## config.mk

```make
export PLATFORM = asap7
export DESIGN_NAME = vga_mem_arbiter
export DESIGN_NICKNAME = d
export VERILOG_FILES = /design/src/rtl/vga_pkg.sv /design/src/rtl/vga_mem_arbiter.sv
export SDC_FILE = /design/constraint.sdc
export NUM_CORES = 1
export LEC_CHECK = 0
export ABC_CLOCK_PERIOD_IN_PS = 1670
export BUFFER_PORTS_ARGS = -buffer_cell BUFx3_ASAP7_75t_R
export CORE_ASPECT_RATIO = 1.2
export CORE_MARGIN = 1.2
export CORE_UTILIZATION = 50
export CORNER = WC
export CTS_CLUSTER_SIZE = 24
export DETAILED_ROUTE_END_ITERATION = 8
export GPL_TIMING_DRIVEN = 0
export HOLD_SLACK_MARGIN = 2.0
export PLACE_DENSITY = 0.79
export RECOVER_POWER = 50
export SETUP_SLACK_MARGIN = 2.0
export SLEW_MARGIN = 20
export SYNTH_ARGS = -nofsm -noshare
export SYNTH_HDL_FRONTEND = slang
export SYNTH_SLANG_ARGS = --single-unit
```

## constraint.sdc

```tcl
# times in ps, capacitances in fF
create_clock -name vga_clk -period 1670 [get_ports vga_clk]
set_clock_uncertainty 15 [all_clocks]
set_input_delay 167 -clock vga_clk [delete_from_list [all_inputs] [get_ports vga_clk]]
set_output_delay 167 -clock vga_clk [all_outputs]
set_load 3 [all_outputs]
```

## src/rtl/vga_pkg.sv

```systemverilog
// Shared VGA timing defaults and the memory arbiter state type.
// The sync generator and the arbiter both take their active-area sizes from here.
package vga_pkg;

    localparam int H_ACTIVE_DEF = 640;
    localparam int V_ACTIVE_DEF = 480;
    localparam int H_TOTAL_DEF  = 800;
    localparam int V_TOTAL_DEF  = 525;

    typedef enum logic [1:0] {
        ST_IDLE  = 2'd0,
        ST_FETCH = 2'd1,
        ST_HOST  = 2'd2
    } arb_state_e;

endpackage

```

## src/rtl/vga_mem_arbiter.sv

```systemverilog
// Shares one single-port frame memory between the per-line pixel fetch into an
// external line buffer and a host port; the host gets one slot per BURST fetch words.
module vga_mem_arbiter
    import vga_pkg::*;
#(
    parameter int H_ACTIVE = H_ACTIVE_DEF,
    parameter int V_ACTIVE = V_ACTIVE_DEF,
    parameter int ADDR_W   = 19,
    parameter int DATA_W   = 8,
    parameter int BURST    = 16
) (
    input  logic              vga_clk,
    input  logic              reset,
    input  logic              line_start,
    input  logic [9:0]        line_y,
    input  logic              host_req,
    input  logic              host_we,
    input  logic [ADDR_W-1:0] host_addr,
    input  logic [DATA_W-1:0] host_wdata,
    output logic              host_gnt,
    output logic [DATA_W-1:0] host_rdata,
    output logic              mem_req,
    output logic              mem_we,
    output logic [ADDR_W-1:0] mem_addr,
    output logic [DATA_W-1:0] mem_wdata,
    input  logic              mem_ack,
    input  logic [DATA_W-1:0] mem_rdata,
    output logic              lb_we,
    output logic [9:0]        lb_waddr,
    output logic [DATA_W-1:0] lb_wdata,
    output logic              underrun,
    input  logic              clr_underrun,
    output arb_state_e        dbg_state
);

    localparam int CW = $clog2(H_ACTIVE + 1);
    localparam int BW = $clog2(BURST + 1);
    localparam logic [CW-1:0] CNT_END   = CW'(H_ACTIVE);
    localparam logic [BW-1:0] BURST_END = BW'(BURST);

    arb_state_e        state, state_n;
    logic              fetch_pend, pend_n, pend_acked;
    logic [ADDR_W-1:0] base, base_n, line_base;
    logic [CW-1:0]     count, count_n, count_acked;
    logic [BW-1:0]     burst_cnt, burst_n, burst_acked;
    logic              stale, stale_n;
    logic              ls_load, fetch_ack, host_ack, fetch_write, free_slot, host_ok;
    logic              mem_req_n, mem_we_n, host_gnt_n, lb_we_n, underrun_n;
    logic [ADDR_W-1:0] mem_addr_n;
    logic [DATA_W-1:0] mem_wdata_n, host_rdata_n, lb_wdata_n;
    logic [9:0]        lb_waddr_n;

    assign line_base = ADDR_W'(line_y) * ADDR_W'(H_ACTIVE);
    assign dbg_state = state;

    // Memory handshake: mem_req plus command are held from issue through the
    // cycle mem_ack is high; a new command may be presented right after that edge.
    always_comb begin
        ls_load     = line_start && (32'(line_y) < 32'(V_ACTIVE));
        fetch_ack   = (state == ST_FETCH) && mem_ack;
        host_ack    = (state == ST_HOST) && mem_ack;
        fetch_write = fetch_ack && !stale && (count < CNT_END);
        free_slot   = (state == ST_IDLE) || mem_ack;
        // host_req is still high while the grant of its own access is in flight
        host_ok     = host_req && !host_ack && !host_gnt;

        count_acked = fetch_write ? count + CW'(1) : count;
        pend_acked  = fetch_pend && !(fetch_write && (count + CW'(1) == CNT_END));
        burst_acked = burst_cnt;
        if (fetch_write && (burst_cnt != BURST_END))
            burst_acked = burst_cnt + BW'(1);

        base_n  = base;
        count_n = count_acked;
        pend_n  = pend_acked;
        burst_n = burst_acked;
        if (ls_load) begin
            base_n  = line_base;
            count_n = '0;
            pend_n  = 1'b1;
            burst_n = '0;
        end

        underrun_n = underrun;
        if (ls_load && pend_acked)
            underrun_n = 1'b1;
        else if (clr_underrun)
            underrun_n = 1'b0;

        // An access still outstanding when its line is abandoned must not write.
        stale_n = stale;
        if (fetch_ack)
            stale_n = 1'b0;
        else if (ls_load && (state == ST_FETCH))
            stale_n = 1'b1;

        lb_we_n    = fetch_write;
        lb_waddr_n = lb_waddr;
        lb_wdata_n = lb_wdata;
        if (fetch_write) begin
            lb_waddr_n = 10'(count);
            lb_wdata_n = mem_rdata;
        end

        host_gnt_n   = host_ack;
        host_rdata_n = host_rdata;
        if (host_ack && !mem_we)
            host_rdata_n = mem_rdata;

        state_n     = state;
        mem_req_n   = mem_req;
        mem_we_n    = mem_we;
        mem_addr_n  = mem_addr;
        mem_wdata_n = mem_wdata;
        if (free_slot) begin
            state_n   = ST_IDLE;
            mem_req_n = 1'b0;
            mem_we_n  = 1'b0;
            if (pend_n && !(host_ok && (burst_n == BURST_END))) begin
                state_n     = ST_FETCH;
                mem_req_n   = 1'b1;
                mem_addr_n  = base_n + ADDR_W'(count_n);
                mem_wdata_n = '0;
            end else if (host_ok) begin
                state_n     = ST_HOST;
                mem_req_n   = 1'b1;
                mem_we_n    = host_we;
                mem_addr_n  = host_addr;
                mem_wdata_n = host_wdata;
                burst_n     = '0;
            end
        end
    end

    always_ff @(posedge vga_clk or posedge reset) begin
        if (reset) begin
            state      <= ST_IDLE;
            fetch_pend <= 1'b0;
            base       <= '0;
            count      <= '0;
            burst_cnt  <= '0;
            stale      <= 1'b0;
            mem_req    <= 1'b0;
            mem_we     <= 1'b0;
            mem_addr   <= '0;
            mem_wdata  <= '0;
            host_gnt   <= 1'b0;
            host_rdata <= '0;
            lb_we      <= 1'b0;
            lb_waddr   <= '0;
            lb_wdata   <= '0;
            underrun   <= 1'b0;
        end else begin
            state      <= state_n;
            fetch_pend <= pend_n;
            base       <= base_n;
            count      <= count_n;
            burst_cnt  <= burst_n;
            stale      <= stale_n;
            mem_req    <= mem_req_n;
            mem_we     <= mem_we_n;
            mem_addr   <= mem_addr_n;
            mem_wdata  <= mem_wdata_n;
            host_gnt   <= host_gnt_n;
            host_rdata <= host_rdata_n;
            lb_we      <= lb_we_n;
            lb_waddr   <= lb_waddr_n;
            lb_wdata   <= lb_wdata_n;
            underrun   <= underrun_n;
        end
    end

endmodule

```

======== Yosys cells after proc, flatten, opt, wreduce, memory -nomap -nowiden ========
Index checks and enable logic that the tools add are counted.
word-level totals
  register bits ........................... 96
  output and inout bits ................... 60
  word-level logic and storage cells ...... 77
  input port bits ......................... 52
cells by class
  add/sub/neg operators ................... 3
  order comparisons ....................... 2
  $mul .................................... 1
  eq/ne operators ......................... 5
  muxes and demuxes ....................... 23
  reductions and logical operators ........ 27
operators by type and width
  kind                                                         number
  2-to-1 mux 19 bit                                            3
  2-to-1 mux 5 bit                                             5
  2-to-1 mux 10 bit                                            2
  adder 19 x 10 -> 19 bit                                      1
  2-to-1 mux 8 bit                                             2
  logical AND 1 bit                                            15
  multiplier 10 x 3 -> 12 bit, second input constant           1
  adder 10 x 1 -> 10 bit, second input constant                1
  equality test 10 bit, second input constant                  1
  less-than comparator 10 bit, second input constant           1
  less-than comparator 10 x 9 -> 1 bit, second input constant  1
  2-to-1 mux 1 bit                                             9
  zero test 1 bit                                              6
  nonzero test 2 bit                                           3
  adder 5 x 1 -> 5 bit, second input constant                  1
  equality test 5 bit, second input constant                   1
  != test 5 bit, second input constant                         1
  2-to-1 mux 2 bit                                             2
  equality test 2 x 1 -> 1 bit, second input constant          1
  equality test 2 bit, second input constant                   1
  zero test 2 bit                                              1
  AND reduction 2 bit                                          1
  logical OR 1 bit                                             1

======== Logic depth before layout (Yosys ltp) ========
Gate-level depths: netlist of the first run.
  word-level depth ........................ 13
  gate-level depth with buffers ........... 16
  gate-level depth less buffers ........... 14

======== Worst setup path before layout of the first run ========
Ideal clock, no wire load.
  path type ............................... input port to flip-flop
  from .................................... input line_y[3]
  to ...................................... register mem_addr[17]
  required time ........................... 1622.6 ps
  library setup time ...................... 32.4 ps
  cell stages on the path ................. 16
  path buffers ............................ 3
  path slack .............................. 832.3 ps
  arrival ................................. 790.3 ps
  path through ............................ BUFx2 XOR2x2 AND3x1 FAx1 INVx1 OR2x2 AO221x1 XNOR2x2 OA21x2 BUFx2 AND3x1 OA211x2 NAND2x2 XNOR2x1 OA211x2 BUFx6f
between the ends
  elaborated cells on any way between the ends .. 15
  classes of those cells .................. add/sub: 1; mul: 1; order compare: 1; eq/ne: 1; mux: 5; reduce/logical: 6
RTL lines
  item                                                                                 RTL line                source
  start: declaration                                                                   vga_mem_arbiter.sv:15   input logic [9:0] line_y,
  parallel branches: the longest is 2 deep, another holds multiplier 10 x 3 -> 12 bit  -
  2-to-1 mux 19 bit (*)                                                                vga_mem_arbiter.sv:77   if (ls_load) begin
  net base_n[14]                                                                       vga_mem_arbiter.sv:43   logic [ADDR_W-1:0] base, base_n, line_base;
  adder 19 x 10 -> 19 bit (*)                                                          vga_mem_arbiter.sv:122  mem_addr_n = base_n + ADDR_W'(count_n);
  2-to-1 mux 19 bit (*)                                                                vga_mem_arbiter.sv:119  if (pend_n && !(host_ok && (burst_n == BURST_END))) begin
  end signal: assignment                                                               vga_mem_arbiter.sv:162  mem_addr <= mem_addr_n;
  end: declaration                                                                     vga_mem_arbiter.sv:24   output logic [ADDR_W-1:0] mem_addr,
Mark *: on every way through the listed nets, which the timed path passes.
A chain may end at the register's enable or synchronous reset.

======== Worst setup path after layout of the first run ========
  from .................................... register state[1] (netlist: dbg_state[1])
  to ...................................... register mem_addr[13]
between the ends
  word-level cells in the longest chain between the ends .. 13
  elaborated cells on any way between the ends .. 28
  classes of those cells .................. add/sub: 1; eq/ne: 3; mux: 6; reduce/logical: 18
ends and longest elaborated chain
  item                                                                              RTL line                source
  start: declaration                                                                vga_mem_arbiter.sv:41   arb_state_e state, state_n;
  start signal: assignment                                                          vga_mem_arbiter.sv:154  state <= state_n;
  parallel branches: the longest is 13 deep, another holds adder 19 x 10 -> 19 bit  -
Several ways; the timed one is not identified.

==> results of run 1 <==
-- cells in the mapped netlist (2+ instances only) --
| library cell | instances |
|---|---|
| DFFASRHQNx1 | 96 |
| INVx1 | 91 |
| OA21x2 | 50 |
| NAND2x1 | 47 |
| AO21x1 | 40 |
| BUFx2 | 34 |
| AND3x1 | 32 |
| XNOR2x2 | 24 |
| NOR2x1 | 22 |
| OR2x2 | 21 |
| OR3x1 | 20 |
| AND2x2 | 18 |
| OA211x2 | 17 |
| XOR2x2 | 16 |
| AOI21x1 | 15 |
| OAI21x1 | 9 |
| OR4x1 | 9 |
| BUFx3 | 6 |
| XNOR2x1 | 6 |
| AO221x1 | 5 |
| MAJx2 | 5 |
| AO22x1 | 4 |
| AO32x1 | 4 |
| OAI22x1 | 4 |
| OR5x1 | 4 |
| BUFx6f | 3 |
| INVx2 | 3 |
| NAND3x1 | 3 |
| OA22x2 | 3 |
| AOI221x1 | 2 |
| NAND2x2 | 2 |
| NOR3x1 | 2 |
| OA31x2 | 2 |
-- per-stage QoR --
stage | utilization | power (mW) | worst slack [ps]
2_1_floorplan | - | 0.09287 | 832.3
3_3_place_gp | 0.6138 | 0.1051 | 802.6
3_5_place_dp | 0.6198 | 0.1061 | 797.8
4_1_cts | 0.6329 | 0.1366 | 845.9
5_1_grt | 0.6267 | 0.1397 | 814.4
6_report | 0.6267 | 0.1352 | 829.5
-- worst register-to-register path, stage by stage (launching register included) --
cell and delay, ps:
DFFASRHQNx1 122, INVx1 63, OR4x1 72, BUFx6f 39, XNOR2x1 50, OR4x1 75, AO32x1 59, OA31x2 45
OA21x2 54, OAI22x1 78, AO21x1 54, AO21x1 29, OA211x2 39, BUFx3 24
-- flip-flops by register name, summed over array words and instances (netlist names), 2 cells and up --
name and flops:
count 10, mem_addr 19, lb_waddr 10, dbg_state 2, host_rdata 8, base 19, mem_wdata 8, lb_wdata 8
burst_cnt 5
-- power groups by stage --
stage                     clock (mW)  sequential (mW)  combinational [mW]
final                         0.0312           0.0533              0.0506
after global routing          0.0331           0.0537              0.0529
after CTS                     0.0315           0.0533              0.0517
after detailed placement           0           0.0546              0.0515
after global placement             0           0.0547              0.0504
after floorplan                    0           0.0540              0.0388
-- final cells by class --
type | instances | area share
Multi-Input combinational cell | 391 | 0.4035
Sequential cell | 96 | 0.3466
Timing Repair Buffer | 108 | 0.08803
Tie cell | 96 | 0.03999
Inverter | 95 | 0.03985
Buffer | 43 | 0.03235
Tap cell | 104 | 0.02888
Clock buffer | 11 | 0.01139
Clock inverter | 5 | 0.009442
-- cells in the final DEF (no fill, tap or decap), types with 16 or more instances in the layout --
master,Yosys,final
OR2x2,21,21
BUFx2,34,52
AND2x2,18,18
XOR2x2,16,16
TIEHIx1,1,96
XNOR2x2,24,24
OA21x2,50,50
AO21x1,40,40
NAND2x1,47,47
INVx1,91,93
AND3x1,32,32
DFFASRHQNx1,96,96
OA211x2,17,17
BUFx3,6,97
OR3x1,20,20
NOR2x1,22,22
-- kinds of logic after synthesis --
logic type,count (synthesis),synth area share
buffers and inverters,138,0.08869
other,1,0.0005058
AO/OA/AOI/OAI,157,0.2006
flip-flops,96,0.4208
adder cells (fa/ha/maj),6,0.009948
AND/OR/NAND/NOR,182,0.1931
XOR/XNOR,46,0.08633
-- worst max-delay path by stage --
stage,depth (start not counted),slack [ps],startpoint,end
after detailed placement,16,798,line_y[3],mem_addr[17]
after CTS,13,846,count[7],mem_addr[13]
after global routing,13,814,dbg_state[1],mem_addr[13]
final,13,830,dbg_state[1],mem_addr[13]
after global placement,16,803,line_y[3],mem_addr[17]
after floorplan,16,832,line_y[3],mem_addr[17]
-- per-layer routing --
| metal | vias to the layer above | GRT usage |
|---|---|---|
| M1 | 2372 | - |
| M2 | 3484 | 0.1982 |
| M3 | 421 | 0.2091 |
| M4 | 60 | 0.01831 |
| M5 | 0 | 0.02415 |
| M6 | 0 | 0 |
| M7 | - | 0 |
==> impl_metrics.ini, run 1 <==
[status]
status = completed

[yosys]
ys_ff_latch = 96
synth-main-ff-cell = DFFASRHQNx1
synthTopCellsByArea = DFFASRHQNx1 42%, OA21x2 5.9%, NAND2x1 4.8%
yosys.cell_types.count = 40
synth_area_um2 = 86.47
yosysWarnings = 1
syn_inst = 626
yosysTopAreaCellShare = 0.4208
yosysTopAreaCell = DFFASRHQNx1
async_flop_share = 1.000
synth_seq_area_share = 0.4208
syn_area_per_cell_um2 = 0.1381

[finish]
seqCellArea_um2 = 36.39
fin_nets = 893
multi_input_area_um2 = 42.37
syn2layout_area_growth_pct = 21.43
nFillCells = 876
antenna_cells = 0
drive_above_1_share = 0.3882
fin_cells = 949
fin_area_um2 = 105.0

[power]
ir_worst_vdd_mv = 0.4607
p_leak_nw = 1072
switching_share = 0.3592
p_clk_frac = 0.231
p_sw_uw = 48.56
power_frac_comb = 0.375
pwr-share-seq = 0.394
p_int_uw = 85.56
p_per_area_nw_per_um2 = 1287

[floorplan]
die_y_um = 16.81
core_um2 = 167.6
io_pins = 112
rows = 52
die_area_um2 = 242.1
initial_core_util = 0.5161
die_w_um = 14.41

[clock_network]
cts_setup_buffers = 0
cts_root_buf = BUFx4
insertion_delay_ps = 98
clockBufferDepth = 2
cts_buffers = 9
ctsHtreeMaxLevel = 3
cts_hold_buf = 0
path_clk_slew_ps = 44
cts_tree = built
cts_resized = 0
clkSinkCount = 96

[sta]
rsz0062_at_grt = no
timing.final.crit_period_ps = 840.5
setup_viol = 0
worst_pin_slew_ps = 282.8
fmax_mhz = 1190
whs_ps = 57.58
relSlewSlack = 0.1163
hold_viol_final = 0
setup_tns_ps = 0
slew_violations = 0
finalCritPeriodShare = 0.5033

[hold_path]
min_from = clr_underrun
min_path_cells = 2
hp-class = primary input to flip-flop
min_to = underrun

[placed_design]
dp_hpwl_um = 1481
placed_area_um2 = 103.9
gp_congestion = 0.5736
place_inst = 933
port_buffers = 105

[routing]
routed_wl_um = 1842
vias = 6337
ant_nets = 0
drt-m2-wl_um = 640
wl_m4_um = 163
vias_per_cell = 6.678
wl_per_cell_um = 1.941
wl_m3_um = 978
drc = 0
topRoutingLayerUsed = M5
drt_iter0_drc = 107
first_pass_iters = 4

[grt]
track_usage = 0.09305
grt_pass1_vias = 6011
grt_pass1_wl_um = 2940
grt.overflow.total = 0
grt_start_max_net_pins = 28

[setup_path]
cp_num_buf_inv = 3
worstSetupEndpointType = flip-flop
r2r_cells = 13
required_ps = 1727
cpLargestDelayFamily = compound AO/OA/AOI/OAI gates
reg2reg_to = mem_addr[13]
arrival_ps = 898
startpoint_type = flip-flop
cpMaxStageDelayCell = DFFASRHQNx1
r2r_slack_ps = 830
reg2reg_from = dbg_state[1]
cp_slowest_stage_delay_ps = 122
crit_type = flip-flop to flip-flop
path_cells = INVx1 > OR4x1 > BUFx6f > XNOR2x1 > OR4x1 > AO32x1 > OA31x2 > OA21x2 > OAI22x1 > AO21x1 > AO21x1 > OA211x2 > BUFx3
path_max_fanout = 10

[run]
max_cap_viol_count = 0
Note: power is estimated with default switching activity, not from simulation.
==> run 2, diff against run 1 <==
--- a/config.mk
+++ b/config.mk
@@ -5,7 +5,7 @@
 export SDC_FILE = /design/constraint.sdc
 export NUM_CORES = 1
 export LEC_CHECK = 0
-export ABC_CLOCK_PERIOD_IN_PS = 1670
+export ABC_CLOCK_PERIOD_IN_PS = 680
 export BUFFER_PORTS_ARGS = -buffer_cell BUFx3_ASAP7_75t_R
 export CORE_ASPECT_RATIO = 1.2
 export CORE_MARGIN = 1.2
@@ -15,7 +15,7 @@
 export DETAILED_ROUTE_END_ITERATION = 8
 export GPL_TIMING_DRIVEN = 0
 export HOLD_SLACK_MARGIN = 2.0
-export PLACE_DENSITY = 0.79
+export PLACE_DENSITY = 0.82
 export RECOVER_POWER = 50
 export SETUP_SLACK_MARGIN = 2.0
 export SLEW_MARGIN = 20
==> constraint.sdc (replaced) <==
# times in ps, capacitances in fF
create_clock -name vga_clk -period 680 [get_ports vga_clk]
set_clock_uncertainty 15 [all_clocks]
set_input_delay 68 -clock vga_clk [delete_from_list [all_inputs] [get_ports vga_clk]]
set_output_delay 68 -clock vga_clk [all_outputs]
set_load 3 [all_outputs]
==> run 2 against run 1 <==
Effect of this change: the flow now finishes with violations (setup timing); first-iteration DRC count up 36%; sequential power grew 140%; setup slack lost 890 ps; flip-flop and latch count unchanged; core utilization increased by 2.9 points; largest power group is now combinational logic; highest routed layer unchanged.
==> impl_metrics.ini, run 2 (same netlist as run 1, synthesis figures left out) <==
[status]
status = complete, but fails checks
violations = setup timing

[finish]
final_cell_mix = 111 x BUFx3, 96 x DFFASRHQNx1, 96 x TIEHIx1
fin_nets = 953
fin_cells = 1008
syn2layout_area_growth_pct = 26.98
final_common_cell = BUFx3
utilization = 0.6553
fin_area_um2 = 109.8
nFillCells = 908
top_regs = base: 19 flops, mem_addr: 19 flops
antenna_cells = 0
drive_above_1_share = 0.4336

[grt]
grt.overflow.total = 0
grt_start_max_net_pins = 33
track_usage = 0.09409
grt_pass1_wl_um = 2972
grt_pass1_vias = 6166

[hold_path]
min_from = host_addr[8]
min_to = mem_addr[8]
hp-class = primary input to flip-flop
min_path_cells = 4

[floorplan]
die_w_um = 14.41
io_pins = 112
initial_core_util = 0.5161
rows = 52
die_area_um2 = 242.1
die_y_um = 16.81
core_um2 = 167.6

[routing]
vias = 6598
drc = 0
first_pass_iters = 4
wl_per_cell_um = 1.909
routed_wl_um = 1924
drt_iter0_drc = 145
ant_nets = 0
vias_per_cell = 6.546

[power]
design_power_total_uw = 339.3
p_per_area_nw_per_um2 = 3090
ir_worst_vdd_mv = 1.067
p_leak_nw = 1191

[setup_path]
startpoint_type = flip-flop
crit_type = flip-flop to flip-flop
reg2reg_to = mem_addr[14]
path_max_fanout = 5
arrival_ps = 797
worstSetupEndpointType = flip-flop
r2r_slack_ps = -62
reg2reg_from = count[0]
r2r_cells = 14
required_ps = 735

[clock_network]
cts_tree = built
ctsHtreeMaxLevel = 3
clockBufferDepth = 2
path_clk_slew_ps = 43
cts_root_buf = BUFx4
insertion_delay_ps = 98
cts_buffers = 9
clkSinkCount = 96

[sta]
fmax_mhz = 1348
worst_pin_slew_ps = 217.0
setup_viol = 17
timing.final.crit_period_ps = 742.1
relSlewSlack = 0.3218
slew_violations = 0
fin_ws_ps = -62.12
finalCritPeriodShare = 1.091
hold_viol_final = 0
whs_ps = 6.527
rsz0062_at_grt = yes

[placed_design]
placed_area_um2 = 104.2
place_inst = 933
dp_hpwl_um = 1424
port_buffers = 105
gp_congestion = 0.5509

[run]
max_cap_viol_count = 0
run 2: worst max-delay path, cell delays in order (launching register included):
cell and delay, ps:
DFFASRHQNx1 111, OR4x1 73, OR5x1 91, BUFx3 43
OAI21x1 24, NAND2x1 24, INVx2 17, NAND2x1 16
AO21x1 40, OR4x1 65, OAI22x1 47, BUFx3 45
AO21x1 28, AND3x1 39, OA22x2 34
run 2: stage by stage:
stage          setup WS, ps  setup TNS (ps)
2_1_floorplan        -58.44          -338.9
3_3_place_gp         -109.8           -2173
3_5_place_dp         -113.8           -1376
4_1_cts              -54.79          -434.5
5_1_grt              -74.74          -822.7
6_report             -62.12          -474.0
run 2: worst max-delay path by stage:
stage / endpoint / slack (ps) / depth (start not counted) / start
final: mem_addr[14] / -62 / 14 / count[0]
after global routing: mem_addr[14] / -75 / 14 / count[0]
after CTS: mem_addr[14] / -55 / 12 / count[0]
after detailed placement: mem_addr[13] / -114 / 13 / count[8]
after global placement: mem_addr[13] / -110 / 13 / count[7]
after floorplan: mem_addr[13] / -58 / 13 / count[7]
run 2: layout make-up:
cell class,instances,area [um^2],area share
inverters,95,4.214,0.03837
multi-input cells,391,42.57,0.3877
well taps,104,3.033,0.02762
tie cells,96,4.199,0.03824
clock inverters,4,0.4374,0.003984
plain buffers,39,3.499,0.03187
repair buffers,172,14.13,0.1287
flip-flops and latches,96,36.39,0.3314
clock buffers,11,1.327,0.01208
run 2: timing repair:
item                                    4_1_cts  5_1_grt
pin swaps                                    17       19
endpoints found under the setup margin       28       27
cloned                                        0        1
resized for setup                             4        7
hold buffers                                 28        4
setup buffers                                24        7
hold endpoints to repair                     49        4
run 2: per-layer routing:
| layer | up-vias | wire length, um | global-route usage |
|---|---|---|---|
| M1 | 2492 | - | - |
| M2 | 3615 | 657 | 0.2015 |
| M3 | 429 | 1024 | 0.2073 |
| M4 | 62 | 176 | 0.01977 |
| M5 | 0 | 65 | 0.02752 |
| M6 | 0 | 0 | 0 |
| M7 | - | 0 | 0 |
run 2: where the power goes:
group	internal (mW)	total (mW)	leakage [nW]	switching [mW]
Sequential	0.119	0.128	215	0.00899
Combinational	0.0670	0.133	944	0.0651
Clock	0.0318	0.0780	31.1	0.0462
